<file path="config.mk">
export PLATFORM = asap7
export DESIGN_NAME = l1_rd_port_mb
export DESIGN_NICKNAME = d
export VERILOG_FILES = /design/src/rtl/l1_rd_port_mb.sv
export SDC_FILE = /design/constraint.sdc
export NUM_CORES = 1
export LEC_CHECK = 0
export BUFFER_PORTS_ARGS = -buffer_cell BUFx2_ASAP7_75t_R
export CAP_MARGIN = 15
export CORE_AREA = 1 1 17.9 18.1
export CORNER = TC
export CTS_CLUSTER_SIZE = 12
export DETAILED_ROUTE_END_ITERATION = 8
export DIE_AREA = 0 0 18.9 19.1
export PLACE_DENSITY = 0.79
export SYNTH_ARGS = -nofsm -noshare
export SYNTH_HDL_FRONTEND = slang
export SYNTH_SLANG_ARGS = --single-unit
export TNS_END_PERCENT = 20
</file>
<file path="constraint.sdc">
# times in ps, capacitances in fF
create_clock -name clk -period 569 [get_ports clk]
set_input_delay 0 -clock clk [delete_from_list [all_inputs] [get_ports clk]]
set_output_delay 0 -clock clk [all_outputs]
set_load 5 [all_outputs]
</file>
<file path="src/rtl/l1_rd_port_mb.sv">
// l1_rd_port_mb: multi-beat L1 read port for the multi-stream buffer.
//
// A request names a stream (i_rd_sid) and a burst length (i_rd_len = len-1).
// The port latches a base pointer, which is the stream's read pointer plus
// the entries claimed in the same cycle by lower-numbered ports on the same
// stream. It then reports the consumption (len+1 entries) to the pointer-update
// logic and issues one L1 BRAM address beat per entry. A flush of the stream
// before or during issue aborts the request and produces a one-cycle o_drop_v.
//
// Ports:
//   clk, reset                 clock, asynchronous active-low reset
//   i_rd_v/i_rd_r              request handshake; i_rd_sid, i_rd_len
//   i_cmp_v/_sid/_len          per-port accepted requests this cycle
//   i_ptrs                     current read pointer of every stream
//   i_sreset                   per-stream flush pulse
//   o_req_v/o_req_r/o_req_cnt  one-hot consumption request and its count
//   o_addr_v/o_addr_r          address beat handshake
//   o_addr_ptr/_sid/_last      beat pointer, stream and last-beat flag
//   o_drop_v                   request aborted by a stream flush
//
// Optional build macro L1_RD_PORT_PERF_EN adds saturating counters
// o_perf_beats, o_perf_drops and o_perf_stall.
//
// state    | meaning
// ---------+------------------------------------------------------------
// ST_IDLE  | ready for a request
// ST_REQ   | consumption request presented, waiting for o_req_r[sid]
// ST_ISSUE | issuing address beats base..base+len
// ST_DROP  | one-cycle abort pulse after a stream flush
module l1_rd_port_mb #(
  parameter int nstrms    = 64,
  parameter int sid_width = $clog2(nstrms),
  parameter int nports    = 8,
  parameter int portid    = 0,
  parameter int ptr_width = 4,
  parameter int maxlen    = 4,
  parameter int len_width = $clog2(maxlen)
) (
  input  logic                          clk,
  input  logic                          reset,
  input  logic                          i_rd_v,
  output logic                          i_rd_r,
  input  logic [sid_width-1:0]          i_rd_sid,
  input  logic [len_width-1:0]          i_rd_len,
  input  logic [nports-1:0]             i_cmp_v,
  input  logic [nports*sid_width-1:0]   i_cmp_sid,
  input  logic [nports*len_width-1:0]   i_cmp_len,
  input  logic [nstrms*ptr_width-1:0]   i_ptrs,
  input  logic [nstrms-1:0]             i_sreset,
  output logic [nstrms-1:0]             o_req_v,
  input  logic [nstrms-1:0]             o_req_r,
  output logic [len_width:0]            o_req_cnt,
  output logic                          o_addr_v,
  input  logic                          o_addr_r,
  output logic [ptr_width-1:0]          o_addr_ptr,
  output logic [sid_width-1:0]          o_addr_sid,
  output logic                          o_addr_last,
  output logic                          o_drop_v
`ifdef L1_RD_PORT_PERF_EN
  ,
  output logic [31:0]                   o_perf_beats,
  output logic [15:0]                   o_perf_drops,
  output logic [31:0]                   o_perf_stall
`endif
);

  // Wide enough for a pointer plus every lower port's maximum burst.
  localparam int SUM_W = ptr_width + len_width + $clog2(nports) + 1;

  typedef enum logic [1:0] {
    ST_IDLE,
    ST_REQ,
    ST_ISSUE,
    ST_DROP
  } state_t;

  state_t               state_q;
  logic                 rd_r_q;
  logic                 req_v_q;
  logic                 addr_v_q;
  logic                 drop_q;
  logic                 last_q;
  logic [sid_width-1:0] sid_q;
  logic [len_width-1:0] len_q;
  logic [len_width-1:0] beat_q;
  logic [ptr_width-1:0] base_q;
  logic [ptr_width-1:0] addr_ptr_q;
  logic [len_width:0]   cnt_q;

  logic [SUM_W-1:0]     base_sum;
  logic                 srst_hit;
  logic                 accept;

  // Base pointer: own stream pointer plus same-cycle claims of lower ports.
  always_comb begin
    base_sum = SUM_W'(i_ptrs[i_rd_sid*ptr_width +: ptr_width]);
    for (int i = 0; i < portid; i++) begin
      if (i_cmp_v[i] && (i_cmp_sid[i*sid_width +: sid_width] == i_rd_sid)) begin
        base_sum = base_sum + SUM_W'(i_cmp_len[i*len_width +: len_width]) + SUM_W'(1);
      end
    end
  end

  // Only lower ports' claims matter and the sum is truncated to a pointer.
  logic unused_ok;
  assign unused_ok = ^{i_cmp_v, i_cmp_sid, i_cmp_len, base_sum[SUM_W-1:ptr_width]};

  assign srst_hit = i_sreset[sid_q];
  assign accept   = i_rd_v & rd_r_q;

  // A flush of the active stream masks the request or beat in the same cycle,
  // so no handshake can complete on a stream that is being reset.
  assign i_rd_r      = rd_r_q;
  assign o_req_v     = (req_v_q && !srst_hit) ? (nstrms'(1'b1) << sid_q) : '0;
  assign o_req_cnt   = cnt_q;
  assign o_addr_v    = addr_v_q & ~srst_hit;
  assign o_addr_ptr  = addr_ptr_q;
  assign o_addr_sid  = sid_q;
  assign o_addr_last = last_q;
  assign o_drop_v    = drop_q;

  always_ff @(posedge clk or negedge reset) begin
    if (!reset) begin
      state_q    <= ST_IDLE;
      rd_r_q     <= 1'b0;
      req_v_q    <= 1'b0;
      addr_v_q   <= 1'b0;
      drop_q     <= 1'b0;
      last_q     <= 1'b0;
      sid_q      <= '0;
      len_q      <= '0;
      beat_q     <= '0;
      base_q     <= '0;
      addr_ptr_q <= '0;
      cnt_q      <= '0;
    end else begin
      case (state_q)
        ST_IDLE: begin
          drop_q <= 1'b0;
          if (accept) begin
            rd_r_q <= 1'b0;
            sid_q  <= i_rd_sid;
            len_q  <= i_rd_len;
            base_q <= base_sum[ptr_width-1:0];
            cnt_q  <= (len_width+1)'(i_rd_len) + (len_width+1)'(1);
            if (i_sreset[i_rd_sid]) begin
              drop_q  <= 1'b1;
              state_q <= ST_DROP;
            end else begin
              req_v_q <= 1'b1;
              state_q <= ST_REQ;
            end
          end else begin
            rd_r_q <= 1'b1;
          end
        end
        ST_REQ: begin
          if (srst_hit) begin
            req_v_q <= 1'b0;
            drop_q  <= 1'b1;
            state_q <= ST_DROP;
          end else if (o_req_r[sid_q]) begin
            req_v_q    <= 1'b0;
            addr_v_q   <= 1'b1;
            addr_ptr_q <= base_q;
            beat_q     <= '0;
            last_q     <= (len_q == '0);
            state_q    <= ST_ISSUE;
          end
        end
        ST_ISSUE: begin
          if (srst_hit) begin
            addr_v_q <= 1'b0;
            last_q   <= 1'b0;
            drop_q   <= 1'b1;
            state_q  <= ST_DROP;
          end else if (o_addr_r) begin
            if (last_q) begin
              addr_v_q <= 1'b0;
              last_q   <= 1'b0;
              rd_r_q   <= 1'b1;
              state_q  <= ST_IDLE;
            end else begin
              beat_q     <= beat_q + len_width'(1);
              addr_ptr_q <= addr_ptr_q + ptr_width'(1);
              last_q     <= ((beat_q + len_width'(1)) == len_q);
            end
          end
        end
        ST_DROP: begin
          drop_q  <= 1'b0;
          rd_r_q  <= 1'b1;
          state_q <= ST_IDLE;
        end
        default: begin
          state_q <= ST_IDLE;
        end
      endcase
    end
  end

`ifdef L1_RD_PORT_PERF_EN
  logic [31:0] perf_beats_q;
  logic [15:0] perf_drops_q;
  logic [31:0] perf_stall_q;

  always_ff @(posedge clk or negedge reset) begin
    if (!reset) begin
      perf_beats_q <= '0;
      perf_drops_q <= '0;
      perf_stall_q <= '0;
    end else begin
      if (o_addr_v && o_addr_r && (perf_beats_q != '1)) begin
        perf_beats_q <= perf_beats_q + 32'd1;
      end
      if (drop_q && (perf_drops_q != '1)) begin
        perf_drops_q <= perf_drops_q + 16'd1;
      end
      if (o_addr_v && !o_addr_r && (perf_stall_q != '1)) begin
        perf_stall_q <= perf_stall_q + 32'd1;
      end
    end
  end

  assign o_perf_beats = perf_beats_q;
  assign o_perf_drops = perf_drops_q;
  assign o_perf_stall = perf_stall_q;
`endif

endmodule

</file>
<file path="asap7_excerpts/config.mk">
# From asap7/config.mk (excerpt)
# A value set with ?= is a default, which the design's own settings replace.
export DONT_USE_CELLS          = *x1p*_ASAP7* *xp*_ASAP7*
export DONT_USE_CELLS          += SDF* ICG*
export MIN_ROUTING_LAYER       ?= M2
export MIN_CLK_ROUTING_LAYER   ?= M4
export MAX_ROUTING_LAYER       ?= M7
</file>
<file path="asap7_excerpts/tech.lef">
# From asap7/lef/asap7_tech_1x_201209.lef (excerpt)
LAYER M1
  TYPE ROUTING ;
  DIRECTION VERTICAL ;
  PITCH 0.036 ;
  WIDTH 0.018 ;
END M1
LAYER M2
  TYPE ROUTING ;
  DIRECTION HORIZONTAL ;
  WIDTH 0.018 ;
  PITCH 0.045 0.036 ;
END M2
LAYER M3
  TYPE ROUTING ;
  DIRECTION VERTICAL ;
  PITCH 0.036 ;
  WIDTH 0.018 ;
END M3
LAYER M4
  TYPE ROUTING ;
  DIRECTION HORIZONTAL ;
  PITCH 0.048 ;
  WIDTH 0.024 ;
END M4
LAYER M5
  TYPE ROUTING ;
  DIRECTION VERTICAL ;
  PITCH 0.048 ;
  WIDTH 0.024 ;
END M5
LAYER M6
  TYPE ROUTING ;
  DIRECTION HORIZONTAL ;
  PITCH 0.064 ;
  WIDTH 0.032 ;
END M6
LAYER M7
  TYPE ROUTING ;
  DIRECTION VERTICAL ;
  PITCH 0.064 ;
  WIDTH 0.032 ;
  TYPE ROUTING ;
  DIRECTION VERTICAL ;
END M7
# From asap7/lef/asap7sc7p5t_28_R_1x_220121a.lef (excerpt)
SITE asap7sc7p5t
  CLASS CORE ;
  SIZE 0.054 BY 0.270 ;
END asap7sc7p5t
</file>
<file path="asap7_excerpts/setRC.tcl">
# From asap7/setRC.tcl (excerpt)
# kohm/um and fF/um, for estimates until the routed wires are extracted.
set_layer_rc -layer M2 -resistance 4.62311E-02 -capacitance 1.84542E-01
set_layer_rc -layer M3 -resistance 3.63251E-02 -capacitance 1.53955E-01
set_layer_rc -layer M4 -resistance 2.03083E-02 -capacitance 1.89434E-01
set_layer_rc -layer M5 -resistance 1.93005E-02 -capacitance 1.71593E-01
set_layer_rc -layer M6 -resistance 1.18619E-02 -capacitance 1.76146E-01
set_layer_rc -layer M7 -resistance 1.25311E-02 -capacitance 1.47030E-01
set_wire_rc -signal -resistance 3.23151E-02 -capacitance 1.73323E-01
set_wire_rc -clock -resistance 5.13971E-02 -capacitance 1.44549E-01
</file>
<file path="asap7_excerpts/cells.lib">
/* An excerpt, not the whole library; the values are those that the flow read. It holds, for a
   selection of cell families, the type with the most total area after synthesis of the first run.
   It also covers part of the worst setup path after synthesis of the first run. Delay tables are
   given for some arcs of that path. Where several tables fit an arc's edges, the slowest sets its
   delay; tables that set no delay on this path are left out. The other tables are samples, cut to
   their first index points. Units and nominal conditions, the same in each file, are given once.
   Other cells, attributes and tables are omitted. */
/* asap7/lib/NLDM/asap7sc7p5t_AO_RVT_TT_nldm_211120.lib.gz */
library (asap7sc7p5t_AO_RVT_TT_nldm_211120) {
  delay_model : table_lookup;
  capacitive_load_unit (1,ff);
  leakage_power_unit : "1pW";
  time_unit : "1ps";
  voltage_unit : "1V";
  nom_temperature : 25;
  nom_voltage : 0.7;
  operating_conditions (PVT_0P7V_25C) {
    process : 1;
    temperature : 25;
    voltage : 0.7;
  }
  cell (AO21x1_ASAP7_75t_R) {
    area : 0.08748;
    leakage_power () {
      value : 121.333;
    }
    pin (Y) {
      direction : output;
      function : "(A1 * A2) + (B)";
      max_capacitance : 46.08;
    }
    pin (A1) {
      direction : input;
      capacitance : 0.556025;
    }
    pin (A2) {
      direction : input;
      capacitance : 0.57002;
    }
    pin (B) {
      direction : input;
      capacitance : 0.570737;
    }
  }
}
/* asap7/lib/NLDM/asap7sc7p5t_OA_RVT_TT_nldm_211120.lib.gz */
library (asap7sc7p5t_OA_RVT_TT_nldm_211120) {
  lu_table_template (delay_template_7x7_x1) {
    variable_1 : input_net_transition;
    variable_2 : total_output_net_capacitance;
  }
  power_lut_template (power_template_7x7_x1) {
    variable_1 : input_transition_time;
    variable_2 : total_output_net_capacitance;
  }
  cell (OA211x2_ASAP7_75t_R) {
    area : 0.11664;
    leakage_power () {
      value : 158.446;
    }
    pin (Y) {
      direction : output;
      function : "(A1 * B * C) + (A2 * B * C)";
      max_capacitance : 92.16;
      internal_power () {
        related_pin : "C";
        when : "(!A1 * A2 * B)";
        rise_power (power_template_7x7_x1) {
          index_1 ("5, 10, 20");
          index_2 ("1.44, 2.88");
          values ( \
            "0.182451, 0.188444", \
            "0.18054, 0.186668", \
            "0.179179, 0.184837" \
          );
        }
      }
    }
    pin (A1) {
      direction : input;
      capacitance : 0.488092;
    }
    pin (A2) {
      direction : input;
      capacitance : 0.516908;
    }
    pin (B) {
      direction : input;
      capacitance : 0.393812;
    }
    pin (C) {
      direction : input;
      capacitance : 0.404454;
    }
  }
  cell (OA22x2_ASAP7_75t_R) {
    area : 0.1458;
    pin (Y) {
      direction : output;
      function : "(A1 * B1) + (A1 * B2) + (A2 * B1) + (A2 * B2)";
      max_capacitance : 92.16;
      timing () {
        related_pin : "A2";
        timing_sense : positive_unate;
        timing_type : combinational;
        when : "(!A1 * B1 * !B2)";
        cell_fall (delay_template_7x7_x1) {
          index_1 ("5, 10, 20, 40, 80, 160, 320");
          index_2 ("1.44, 2.88, 5.76, 11.52, 23.04, 46.08, 92.16");
          values ( \
            "24.7057, 28.3546, 34.2931, 44.5456, 63.6629, 101.173, 175.956", \
            "26.0305, 29.6791, 35.6188, 45.8705, 64.9991, 102.511, 177.298", \
            "29.2246, 32.8617, 38.8268, 49.0919, 68.2091, 105.701, 180.455", \
            "35.2865, 38.9558, 44.9234, 55.2082, 74.3536, 111.87, 186.674", \
            "44.3529, 48.2427, 54.4526, 64.9826, 84.2434, 121.757, 196.561", \
            "56.8215, 61.106, 67.6718, 78.4325, 97.8462, 135.603, 210.404", \
            "73.8332, 78.6602, 85.8409, 97.1309, 116.683, 154.306, 229.383" \
          );
        }
      }
    }
    pin (A1) {
      direction : input;
      capacitance : 0.547235;
    }
    pin (A2) {
      direction : input;
      capacitance : 0.585863;
    }
    pin (B1) {
      direction : input;
      capacitance : 0.500152;
    }
    pin (B2) {
      direction : input;
      capacitance : 0.554659;
    }
  }
}
/* asap7/lib/NLDM/asap7sc7p5t_SEQ_RVT_TT_nldm_220123.lib */
library (asap7sc7p5t_SEQ_RVT_TT_nldm_220123) {
  cell (DFFASRHQNx1_ASAP7_75t_R) {
    area : 0.37908;
    leakage_power () {
      value : 288.555;
    }
    pin (QN) {
      direction : output;
      function : "IQN";
      max_capacitance : 46.08;
    }
    pin (CLK) {
      direction : input;
      capacitance : 0.462899;
    }
    pin (D) {
      direction : input;
      capacitance : 0.561679;
    }
    pin (RESETN) {
      direction : input;
      capacitance : 0.73979;
    }
    pin (SETN) {
      direction : input;
      capacitance : 1.07945;
    }
    ff (IQN,IQNN) {
      clear : "!SETN";
      clocked_on : "CLK";
      next_state : "!D";
      preset : "!RESETN";
    }
  }
}
/* asap7/lib/NLDM/asap7sc7p5t_SIMPLE_RVT_TT_nldm_211120.lib.gz */
library (asap7sc7p5t_SIMPLE_RVT_TT_nldm_211120) {
  lu_table_template (delay_template_7x7_x1) {
    variable_1 : input_net_transition;
    variable_2 : total_output_net_capacitance;
  }
  cell (AND2x2_ASAP7_75t_R) {
    area : 0.08748;
    leakage_power () {
      value : 149.786;
    }
    pin (Y) {
      direction : output;
      function : "(A * B)";
      max_capacitance : 92.16;
      timing () {
        related_pin : "A";
        timing_sense : positive_unate;
        timing_type : combinational;
        cell_fall (delay_template_7x7_x1) {
          index_1 ("5, 10, 20, 40, 80, 160, 320");
          index_2 ("1.44, 2.88, 5.76, 11.52, 23.04, 46.08, 92.16");
          values ( \
            "19.9919, 23.1239, 28.4419, 38.1415, 57.0317, 94.551, 169.473", \
            "21.725, 24.9537, 30.1952, 40.002, 58.8645, 96.4032, 171.287", \
            "25.4196, 28.5315, 33.8085, 43.554, 62.4467, 99.9708, 174.893", \
            "32.0602, 35.2617, 40.5906, 50.3558, 69.2527, 106.786, 181.715", \
            "42.0096, 45.4473, 51.0381, 60.9304, 79.8153, 117.313, 192.227", \
            "56.0245, 59.8294, 65.762, 75.786, 94.7709, 132.358, 207.182", \
            "75.3548, 79.7091, 86.2756, 96.7841, 115.751, 153.2, 228.1" \
          );
        }
      }
    }
    pin (A) {
      direction : input;
      capacitance : 0.483326;
    }
    pin (B) {
      direction : input;
      capacitance : 0.526322;
    }
  }
  cell (NAND2x1_ASAP7_75t_R) {
    area : 0.08748;
    leakage_power () {
      value : 91.2355;
    }
    pin (Y) {
      direction : output;
      function : "(!A) + (!B)";
      max_capacitance : 46.08;
    }
    pin (A) {
      direction : input;
      capacitance : 0.990183;
    }
    pin (B) {
      direction : input;
      capacitance : 0.990331;
    }
  }
  cell (OR5x1_ASAP7_75t_R) {
    area : 0.11664;
    pin (Y) {
      direction : output;
      function : "(A) + (B) + (C) + (D) + (E)";
      max_capacitance : 46.08;
      timing () {
        related_pin : "B";
        timing_sense : positive_unate;
        timing_type : combinational;
        cell_fall (delay_template_7x7_x1) {
          index_1 ("5, 10, 20, 40, 80, 160, 320");
          index_2 ("0.72, 1.44, 2.88, 5.76, 11.52, 23.04, 46.08");
          values ( \
            "40.2912, 44.8073, 52.0783, 63.9474, 84.4972, 122.653, 197.505", \
            "41.3453, 45.8883, 53.1285, 65.0112, 85.5596, 123.711, 198.561", \
            "43.4673, 48.015, 55.2629, 67.1346, 87.6673, 125.863, 200.691", \
            "47.8563, 52.3407, 59.5825, 71.4489, 92.0036, 130.148, 205.004", \
            "55.5851, 60.2643, 67.7799, 79.8665, 100.514, 138.732, 213.563", \
            "67.1004, 71.9537, 79.4567, 91.8224, 112.855, 151.625, 226.544", \
            "84.306, 89.5504, 97.5761, 110.228, 131.456, 170.203, 245.729" \
          );
        }
      }
    }
    pin (A) {
      direction : input;
      capacitance : 0.516661;
    }
    pin (B) {
      direction : input;
      capacitance : 0.469667;
    }
    pin (C) {
      direction : input;
      capacitance : 0.468006;
    }
    pin (D) {
      direction : input;
      capacitance : 0.468636;
    }
    pin (E) {
      direction : input;
      capacitance : 0.505944;
    }
  }
}
</file>
# The excerpt's cells in the synthesized netlist of the first run
[synth_cells_by_type] cell="OA211x2" count=182 total_area_um2=21.228
[synth_cells_by_type] cell="NAND2x1" count=149 total_area_um2=13.035
[synth_cells_by_type] cell="DFFASRHQNx1" count=28 total_area_um2=10.614
[synth_cells_by_type] cell="AND2x2" count=121 total_area_um2=10.585
[synth_cells_by_type] cell="AO21x1" count=84 total_area_um2=7.348
[synth_cells_by_type] cell="OR5x1" count=5 total_area_um2=0.583
[synth_cells_by_type] cell="OA22x2" count=1 total_area_um2=0.146
[synth_cells_by_type] cell="other types (34)" count=571 total_area_um2=47.225
[synth_cells_by_type] cell="total" count=1141 total_area_um2=110.764

# Cell delays on the worst setup path before layout of the first run
# Ideal clock, no wire load.
[synth_launch] path_type="flip-flop to flip-flop" launch_clock_arrival_ps=0.0
[synth_path_arcs] cell="DFFASRHQNx1" pins="CLK->QN" edges="rise->fall" input_transition_ps=0.0 load_cap_fF=5.07 arc_delay_ps=75.7
[synth_path_arcs] cell="BUFx6f" pins="A->Y" edges="fall->fall" input_transition_ps=52.1 load_cap_fF=5.78 arc_delay_ps=32.2
[synth_path_arcs] cell="BUFx6f" pins="A->Y" edges="fall->fall" input_transition_ps=12.9 load_cap_fF=5.89 arc_delay_ps=21.0
[synth_path_arcs] cell="AND2x2" pins="A->Y" edges="fall->fall" input_transition_ps=11.4 load_cap_fF=0.57 arc_delay_ps=20.3
[synth_path_arcs] cell="AO21x1" pins="B->Y" edges="fall->fall" input_transition_ps=7.2 load_cap_fF=0.55 arc_delay_ps=20.7
[synth_path_arcs] cell="OR3x1" pins="C->Y" edges="fall->fall" input_transition_ps=8.9 load_cap_fF=0.50 arc_delay_ps=27.7
[synth_path_arcs] cell="AO32x1" pins="A1->Y" edges="fall->fall" input_transition_ps=10.8 load_cap_fF=0.59 arc_delay_ps=27.5
[synth_path_arcs] cell="OA22x2" pins="A2->Y" edges="fall->fall" input_transition_ps=11.1 load_cap_fF=4.39 arc_delay_ps=33.2
[synth_path_arcs] cell="OR2x2" pins="B->Y" edges="fall->fall" input_transition_ps=21.7 load_cap_fF=2.49 arc_delay_ps=30.3
[synth_path_arcs] cell="BUFx2" pins="A->Y" edges="fall->fall" input_transition_ps=14.8 load_cap_fF=6.33 arc_delay_ps=31.1
[synth_path_arcs] cell="OR5x1" pins="B->Y" edges="fall->fall" input_transition_ps=25.5 load_cap_fF=1.25 arc_delay_ps=48.0
[synth_path_arcs] cell="OAI21x1" pins="B->Y" edges="fall->rise" input_transition_ps=20.3 load_cap_fF=0.56 arc_delay_ps=9.6
[synth_capture] arrival_time_ps=377.4 required_time_ps=541.1 path_slack_ps=163.7

==> results of run 1 <==
-- stage by stage --
step	util [%]	worst slack (ps)	instances
after CTS	50.8	1.73	1698
after floorplan	-	164	1168
final	50.9	14.0	1700
after detailed placement	50.4	66.8	1682
after global placement	50.4	73.8	1682
after global routing	50.9	6.51	1700
-- cells by family after synthesis --
group / after synthesis / synth area share [%]
other: 1 / 0.0395
DFF: 28 / 9.58
buffers and inverters: 267 / 13.5
and+or+nand+nor: 477 / 38.4
AOI/OAI and AO/OA: 366 / 38.2
xor gates and xnor gates: 2 / 0.290
-- sequential cells by signal, indices dropped and copies added (netlist names) --
register	flops
i_rd_r	1
o_addr_ptr	4
req_v_q	1
addr_v_q	1
base_q	4
o_req_cnt	3
o_addr_last	1
len_q	2
o_drop_v	1
state_q	2
beat_q	2
o_addr_sid	6
-- cell type report --
type,instances,share of cell area [%]
inverter,167,5.03
clock buffer,4,0.330
multi-input combinational,845,58.4
tap,126,2.52
timing repair buffer,502,25.6
tie,28,0.839
sequential,28,7.27
-- critical path: stages, from the launching register on --
cell and delay [ps]:
DFFASRHQNx1 72, BUFx6f 35, OR2x2 40, OA211x2 35
OR4x1 39, AO221x1 32, AND3x2 27, OR2x2 45
OR5x1 88, NOR2x1 20, BUFx2 30
-- timing repair --
| item | 4_1_cts | 5_1_grt |
|---|---|---|
| hold buffers | 12 | 0 |
| endpoints found under the setup margin | 0 | 16 |
| gates resized for setup | 0 | 1 |
| setup buffers | 0 | 2 |
| hold endpoints to repair | 36 | 0 |
-- cell usage after synthesis (all sizes together), types with 4 or more instances --
cell / instances / area share, %
AO21: 84 / 6.6
NOR2: 27 / 2.2
BUF: 100 / 6.9
OA211: 182 / 19
AND4: 7 / 0.66
OAI21: 37 / 3.9
NAND2: 149 / 12
AO221: 18 / 2.4
AOI211: 6 / 0.95
DFFASRHQN: 28 / 9.6
AO22: 4 / 0.47
AND3: 56 / 4.4
INV: 167 / 6.6
OR3: 81 / 6.4
OR4: 10 / 0.92
AO32: 5 / 0.53
OR2: 16 / 1.3
OA21: 12 / 1.1
OR5: 5 / 0.53
AND2: 121 / 9.6
-- routing by layer --
layer	GRT usage, %	wire length, um
M7	0	0
M5	6.05	345
M4	5.76	620
M6	0	0
M2	26.3	1270
M3	23.9	1750
-- report_power, final --
group / internal (mW) / switching, mW
registers: 0.0986 / 0.0279
clock network: 0.0155 / 0.0172
logic: 0.342 / 0.415
total: 0.456 / 0.460
-- worst paths after layout --
path                                from  cells past startpoint  slack, ps       endpoint
setup reg to reg           o_addr_sid[1]                      9         83  o_addr_ptr[0]
hold / removal               i_rd_len[0]                      5        0.5   o_req_cnt[1]
hold reg to reg                base_q[3]                      1         56      base_q[3]
min in group asynchronous          reset                      4          5   o_req_cnt[1]
max in group asynchronous          reset                      4        533        req_v_q
setup / recovery           o_addr_sid[1]                     10         14    o_req_v[38]
==> impl_metrics.ini, run 1 <==
[drt]
wire_per_inst_um = 2.34
drc_errors = 0
ant_nets = 0
wl_um = 3990
first_pass_iters = 4
routed_via_density = 7.43
vias = 12600
drt_iter0_markers = 418

[timing]
fin_worst_skew_ps = 4.00
rsz0062_at_grt = false
hold_viol = 0
final.min_clock_period_ps = 555
setup_viol = 0
slew_violations = 102
clock.fmax_mhz = 1800
slew_headroom_pct = -35.8
fin_hold_ws_ps = 0.470
setup_tns_ps = 0
tightest_slew_ps = 435
finalCritPeriodShare_pct = 97.5

[pwr]
p_leak_nw = 118
p_per_area_mw_per_mm2 = 6280
max-vdd-ir-drop_mv = 3.23
fin_total_pwr_mw = 0.917

[die]
die_x_um = 18.9
rows = 63
die-height_um = 19.1
die-area_sq_um = 361
boundaryPins = 549
initial_core_util_pct = 38.6
core_area_sq_um = 287

[finish]
mostFrequentLayoutCells = BUFx2, OA211x2, INVx1
antenna_cells = 0
drive_above_1_share_pct = 54.4
regArea_sq_um = 10.6
synthToLayoutAreaGrowth_pct = 31.7
fillers = 1581
final_common_cell = BUFx2
final_area_sq_um = 146
multi_input_area_sq_um = 85.2
nNetsFinal = 2043

[cts]
cts.sinks = 28
cts_tree = done
cts-root-buf = BUFx4
insertion_delay_ps = 56
cts_max_level = 1
path_clk_slew_ps = 29
cts_buffer_depth = 2
cts_buffers = 3

[placed_design]
placedInstanceArea_sq_um = 144
dp_hpwl_um = 3200
finalWeightedCongestion = 0.586
io_buffers = 476

[global_route]
track_usage_pct = 12.6
grt_pass1_wl_um = 5900
grt_max_degree = 179
grt_remaining_overflow = 0
grt_pass1_vias = 11800

[critical_path]
worstSetupStartpointType = register
endpoint_kind = output port
critPathKind = register to output port
crit_arrival_ps = 555
critPathRequiredTime_ps = 569
path_max_fanout = 59

[yosys]
synth_seq_cells = 28
synth_warnings = 1
syn_inst = 1141
ys.flop_type = DFFASRHQNx1
ys_types = 41
mappedNetlistArea_sq_um = 111
syn_avg_cell_area_sq_um = 0.0971
synthArstFlopShare_pct = 100
synth.yosys.seq_area_share_pct = 9.58

[status]
outcome = complete, but fails checks
violations = max-slew violations

[worst_hold_path]
min_path_type = input pin to register

[run]
maxCapViolCount = 0
No activity file was read; power rests on OpenSTA's default activity.
==> run 2: changes to the inputs <==
ABC_CLOCK_PERIOD_IN_PS = 569   (was unset)
BUFFER_PORTS_ARGS = unset   (was -buffer_cell BUFx2_ASAP7_75t_R)
CORE_AREA = 1 1 17.7 17.9   (was 1 1 17.9 18.1)
DIE_AREA = 0 0 18.7 18.9   (was 0 0 18.9 19.1)
DONT_BUFFER_PORTS = 1   (was unset)
PLACE_DENSITY = 0.63   (was 0.79)
==> run 2 against run 1 <==
The flow finishes with violations (negative hold slack, max-slew violations, negative setup slack). Hold slack worse by 3.7 ps. Largest power group unchanged. Setup slack worse by 62 ps. Via count is 16% lower. Critical path type is now input pin to register.
==> impl_metrics.ini, run 2 (synthesized netlist as in run 1, its figures left out) <==
[critical_path]
crit_arrival_ps = 655
worstSetupStartpointType = input pin
cpMaxStageDelayCell = INVx1
endpoint_kind = register
slowest_delay_ps = 232
path_buf_inv = 1
path_max_fanout = 270
cp_top_family = buffers and inverters
critPathKind = input pin to register
critPathRequiredTime_ps = 607
cp_cell_sequence = INVx1 -> OA211x2 -> OR3x1 -> AO21x1 -> AO21x1 -> AND3x1 -> OR3x1 -> OAI21x1

[drt]
vias = 10600
routed_via_density = 8.44
wire_per_inst_um = 2.92
wl_m4_um = 607
drt_iter0_markers = 327
highest_layer = M5
routed-wl-m3_um = 1560
wl_um = 3650
first_pass_iters = 4
ant_nets = 0
wl_m2_um = 1140
drc_errors = 0

[die]
rows = 62
die-area_sq_um = 353
core_area_sq_um = 278
die_x_um = 18.7
die-height_um = 18.9
boundaryPins = 549
initial_core_util_pct = 39.8

[finish]
fillers = 1428
antenna_cells = 0
synthToLayoutAreaGrowth_pct = 1.80
drive_above_1_share_pct = 36.3
final_common_cell = OA211x2
largest_reg_flops = 6
nNetsFinal = 1597
mostFrequentLayoutCells = OA211x2, INVx1, NAND2x1

[global_route]
track_usage_pct = 11.6
grt_pass1_wl_um = 5260
grt_pass1_vias = 9892
grt_remaining_overflow = 0
grt_max_degree = 271

[timing]
setup_viol = 4
fin_hold_ws_ps = -3.26
clock.fmax_mhz = 1620
slew_headroom_pct = -47.0
fin_ws_ps = -48.1
fin_worst_skew_ps = 3.93
rsz0062_at_grt = false
setup_tns_ps = -70.7
finalCritPeriodShare_pct = 108
hold_viol = 3
final.min_clock_period_ps = 617
slew_violations = 152
tightest_slew_ps = 470

[cts]
insertion_delay_ps = 57
cts_buffer_depth = 2
cts-root-buf = BUFx4
cts.sinks = 28
cts_max_level = 1
cts_tree = done
path_clk_slew_ps = 32
cts_buffers = 3

[placed_design]
finalWeightedCongestion = 0.599
io_buffers = 0
dp_hpwl_um = 2860

[status]
violations = negative hold slack, max-slew violations, negative setup slack
outcome = complete, but fails checks

[pwr]
fin_total_pwr_mw = 0.837
p_leak_nw = 82.9
max-vdd-ir-drop_mv = 5.27
p_per_area_mw_per_mm2 = 7420

[worst_hold_path]
min_path_type = input pin to register

[run]
maxCapViolCount = 0
==> run 2: repair_timing <==
| action | in CTS | in global routing |
|---|---|---|
| resized for setup | 0 | 1 |
| hold buffers | 33 | 1 |
| setup buffers | 3 | 2 |
| hold endpoints to repair | 51 | 1 |
| gates cloned | 0 | 0 |
| setup endpoints to repair | 7 | 16 |
==> run 2: stage by stage <==
step	utilization (%)	area, sq um	setup WS (ps)	hold WS, ps	cells
floorplan	-	112	164	-21.2	1168
finish	40.5	113	-48.1	-3.26	1252
CTS	40.4	112	13.0	0.476	1249
global placement	39.3	109	67.9	-20.7	1209
global route	40.5	113	16.9	0.250	1252
detailed placement	39.3	109	66.6	-20.7	1209
==> run 2: final timing paths <==
check	startpoint	endpoint	cells after the start	slack [ps]
worst max-delay path	i_rd_sid[0]	base_q[0]	8	-48
worst min-delay path	i_rd_sid[5]	base_q[0]	4	-3
worst min register to register	base_q[0]	base_q[0]	1	56
worst max register to register	o_addr_sid[0]	o_addr_ptr[0]	9	92
max in group asynchronous	reset	beat_q[1]	4	531
min in group asynchronous	reset	len_q[1]	4	9
==> run 2: power by group <==
| part | switching [mW] | internal (mW) | total (mW) | leakage [nW] |
|---|---|---|---|---|
| clock network | 0.0187 | 0.0104 | 0.0291 | 0.435 |
| logic | 0.378 | 0.305 | 0.682 | 77.6 |
| registers | 0.0271 | 0.0986 | 0.126 | 4.90 |
| total | 0.423 | 0.414 | 0.837 | 82.9 |
==> run 2: worst reg2reg max path: stages, from the launching register on <==
cell and delay (ps):
DFFASRHQNx1 82, BUFx3 39, NOR2x1 41, AND2x2 35, OR4x1 40, OA211x2 39
OR3x1 36, AOI211x1 71, OR5x1 52, OA211x2 27
==> run 2: final cells by class <==
class | count | area, sq um | share of cell area (%)
clock buffer | 3 | 0.306 | 0.272
clock inverter | 1 | 0.0729 | 0.0646
inverter | 167 | 7.35 | 6.52
multi-input combinational | 845 | 85.1 | 75.5
sequential | 28 | 10.6 | 9.41
tap | 124 | 3.62 | 3.21
tie | 28 | 1.22 | 1.09
timing repair buffer | 56 | 4.46 | 3.96
==> run 2: per-layer routing <==
metal  track usage (%)  vias to the layer above
M1                   -                     3920
M2                24.1                     5340
M3                21.0                     1040
M4                5.98                      268
M5                6.31                        0
M6                   0                        0
M7                   0                        -
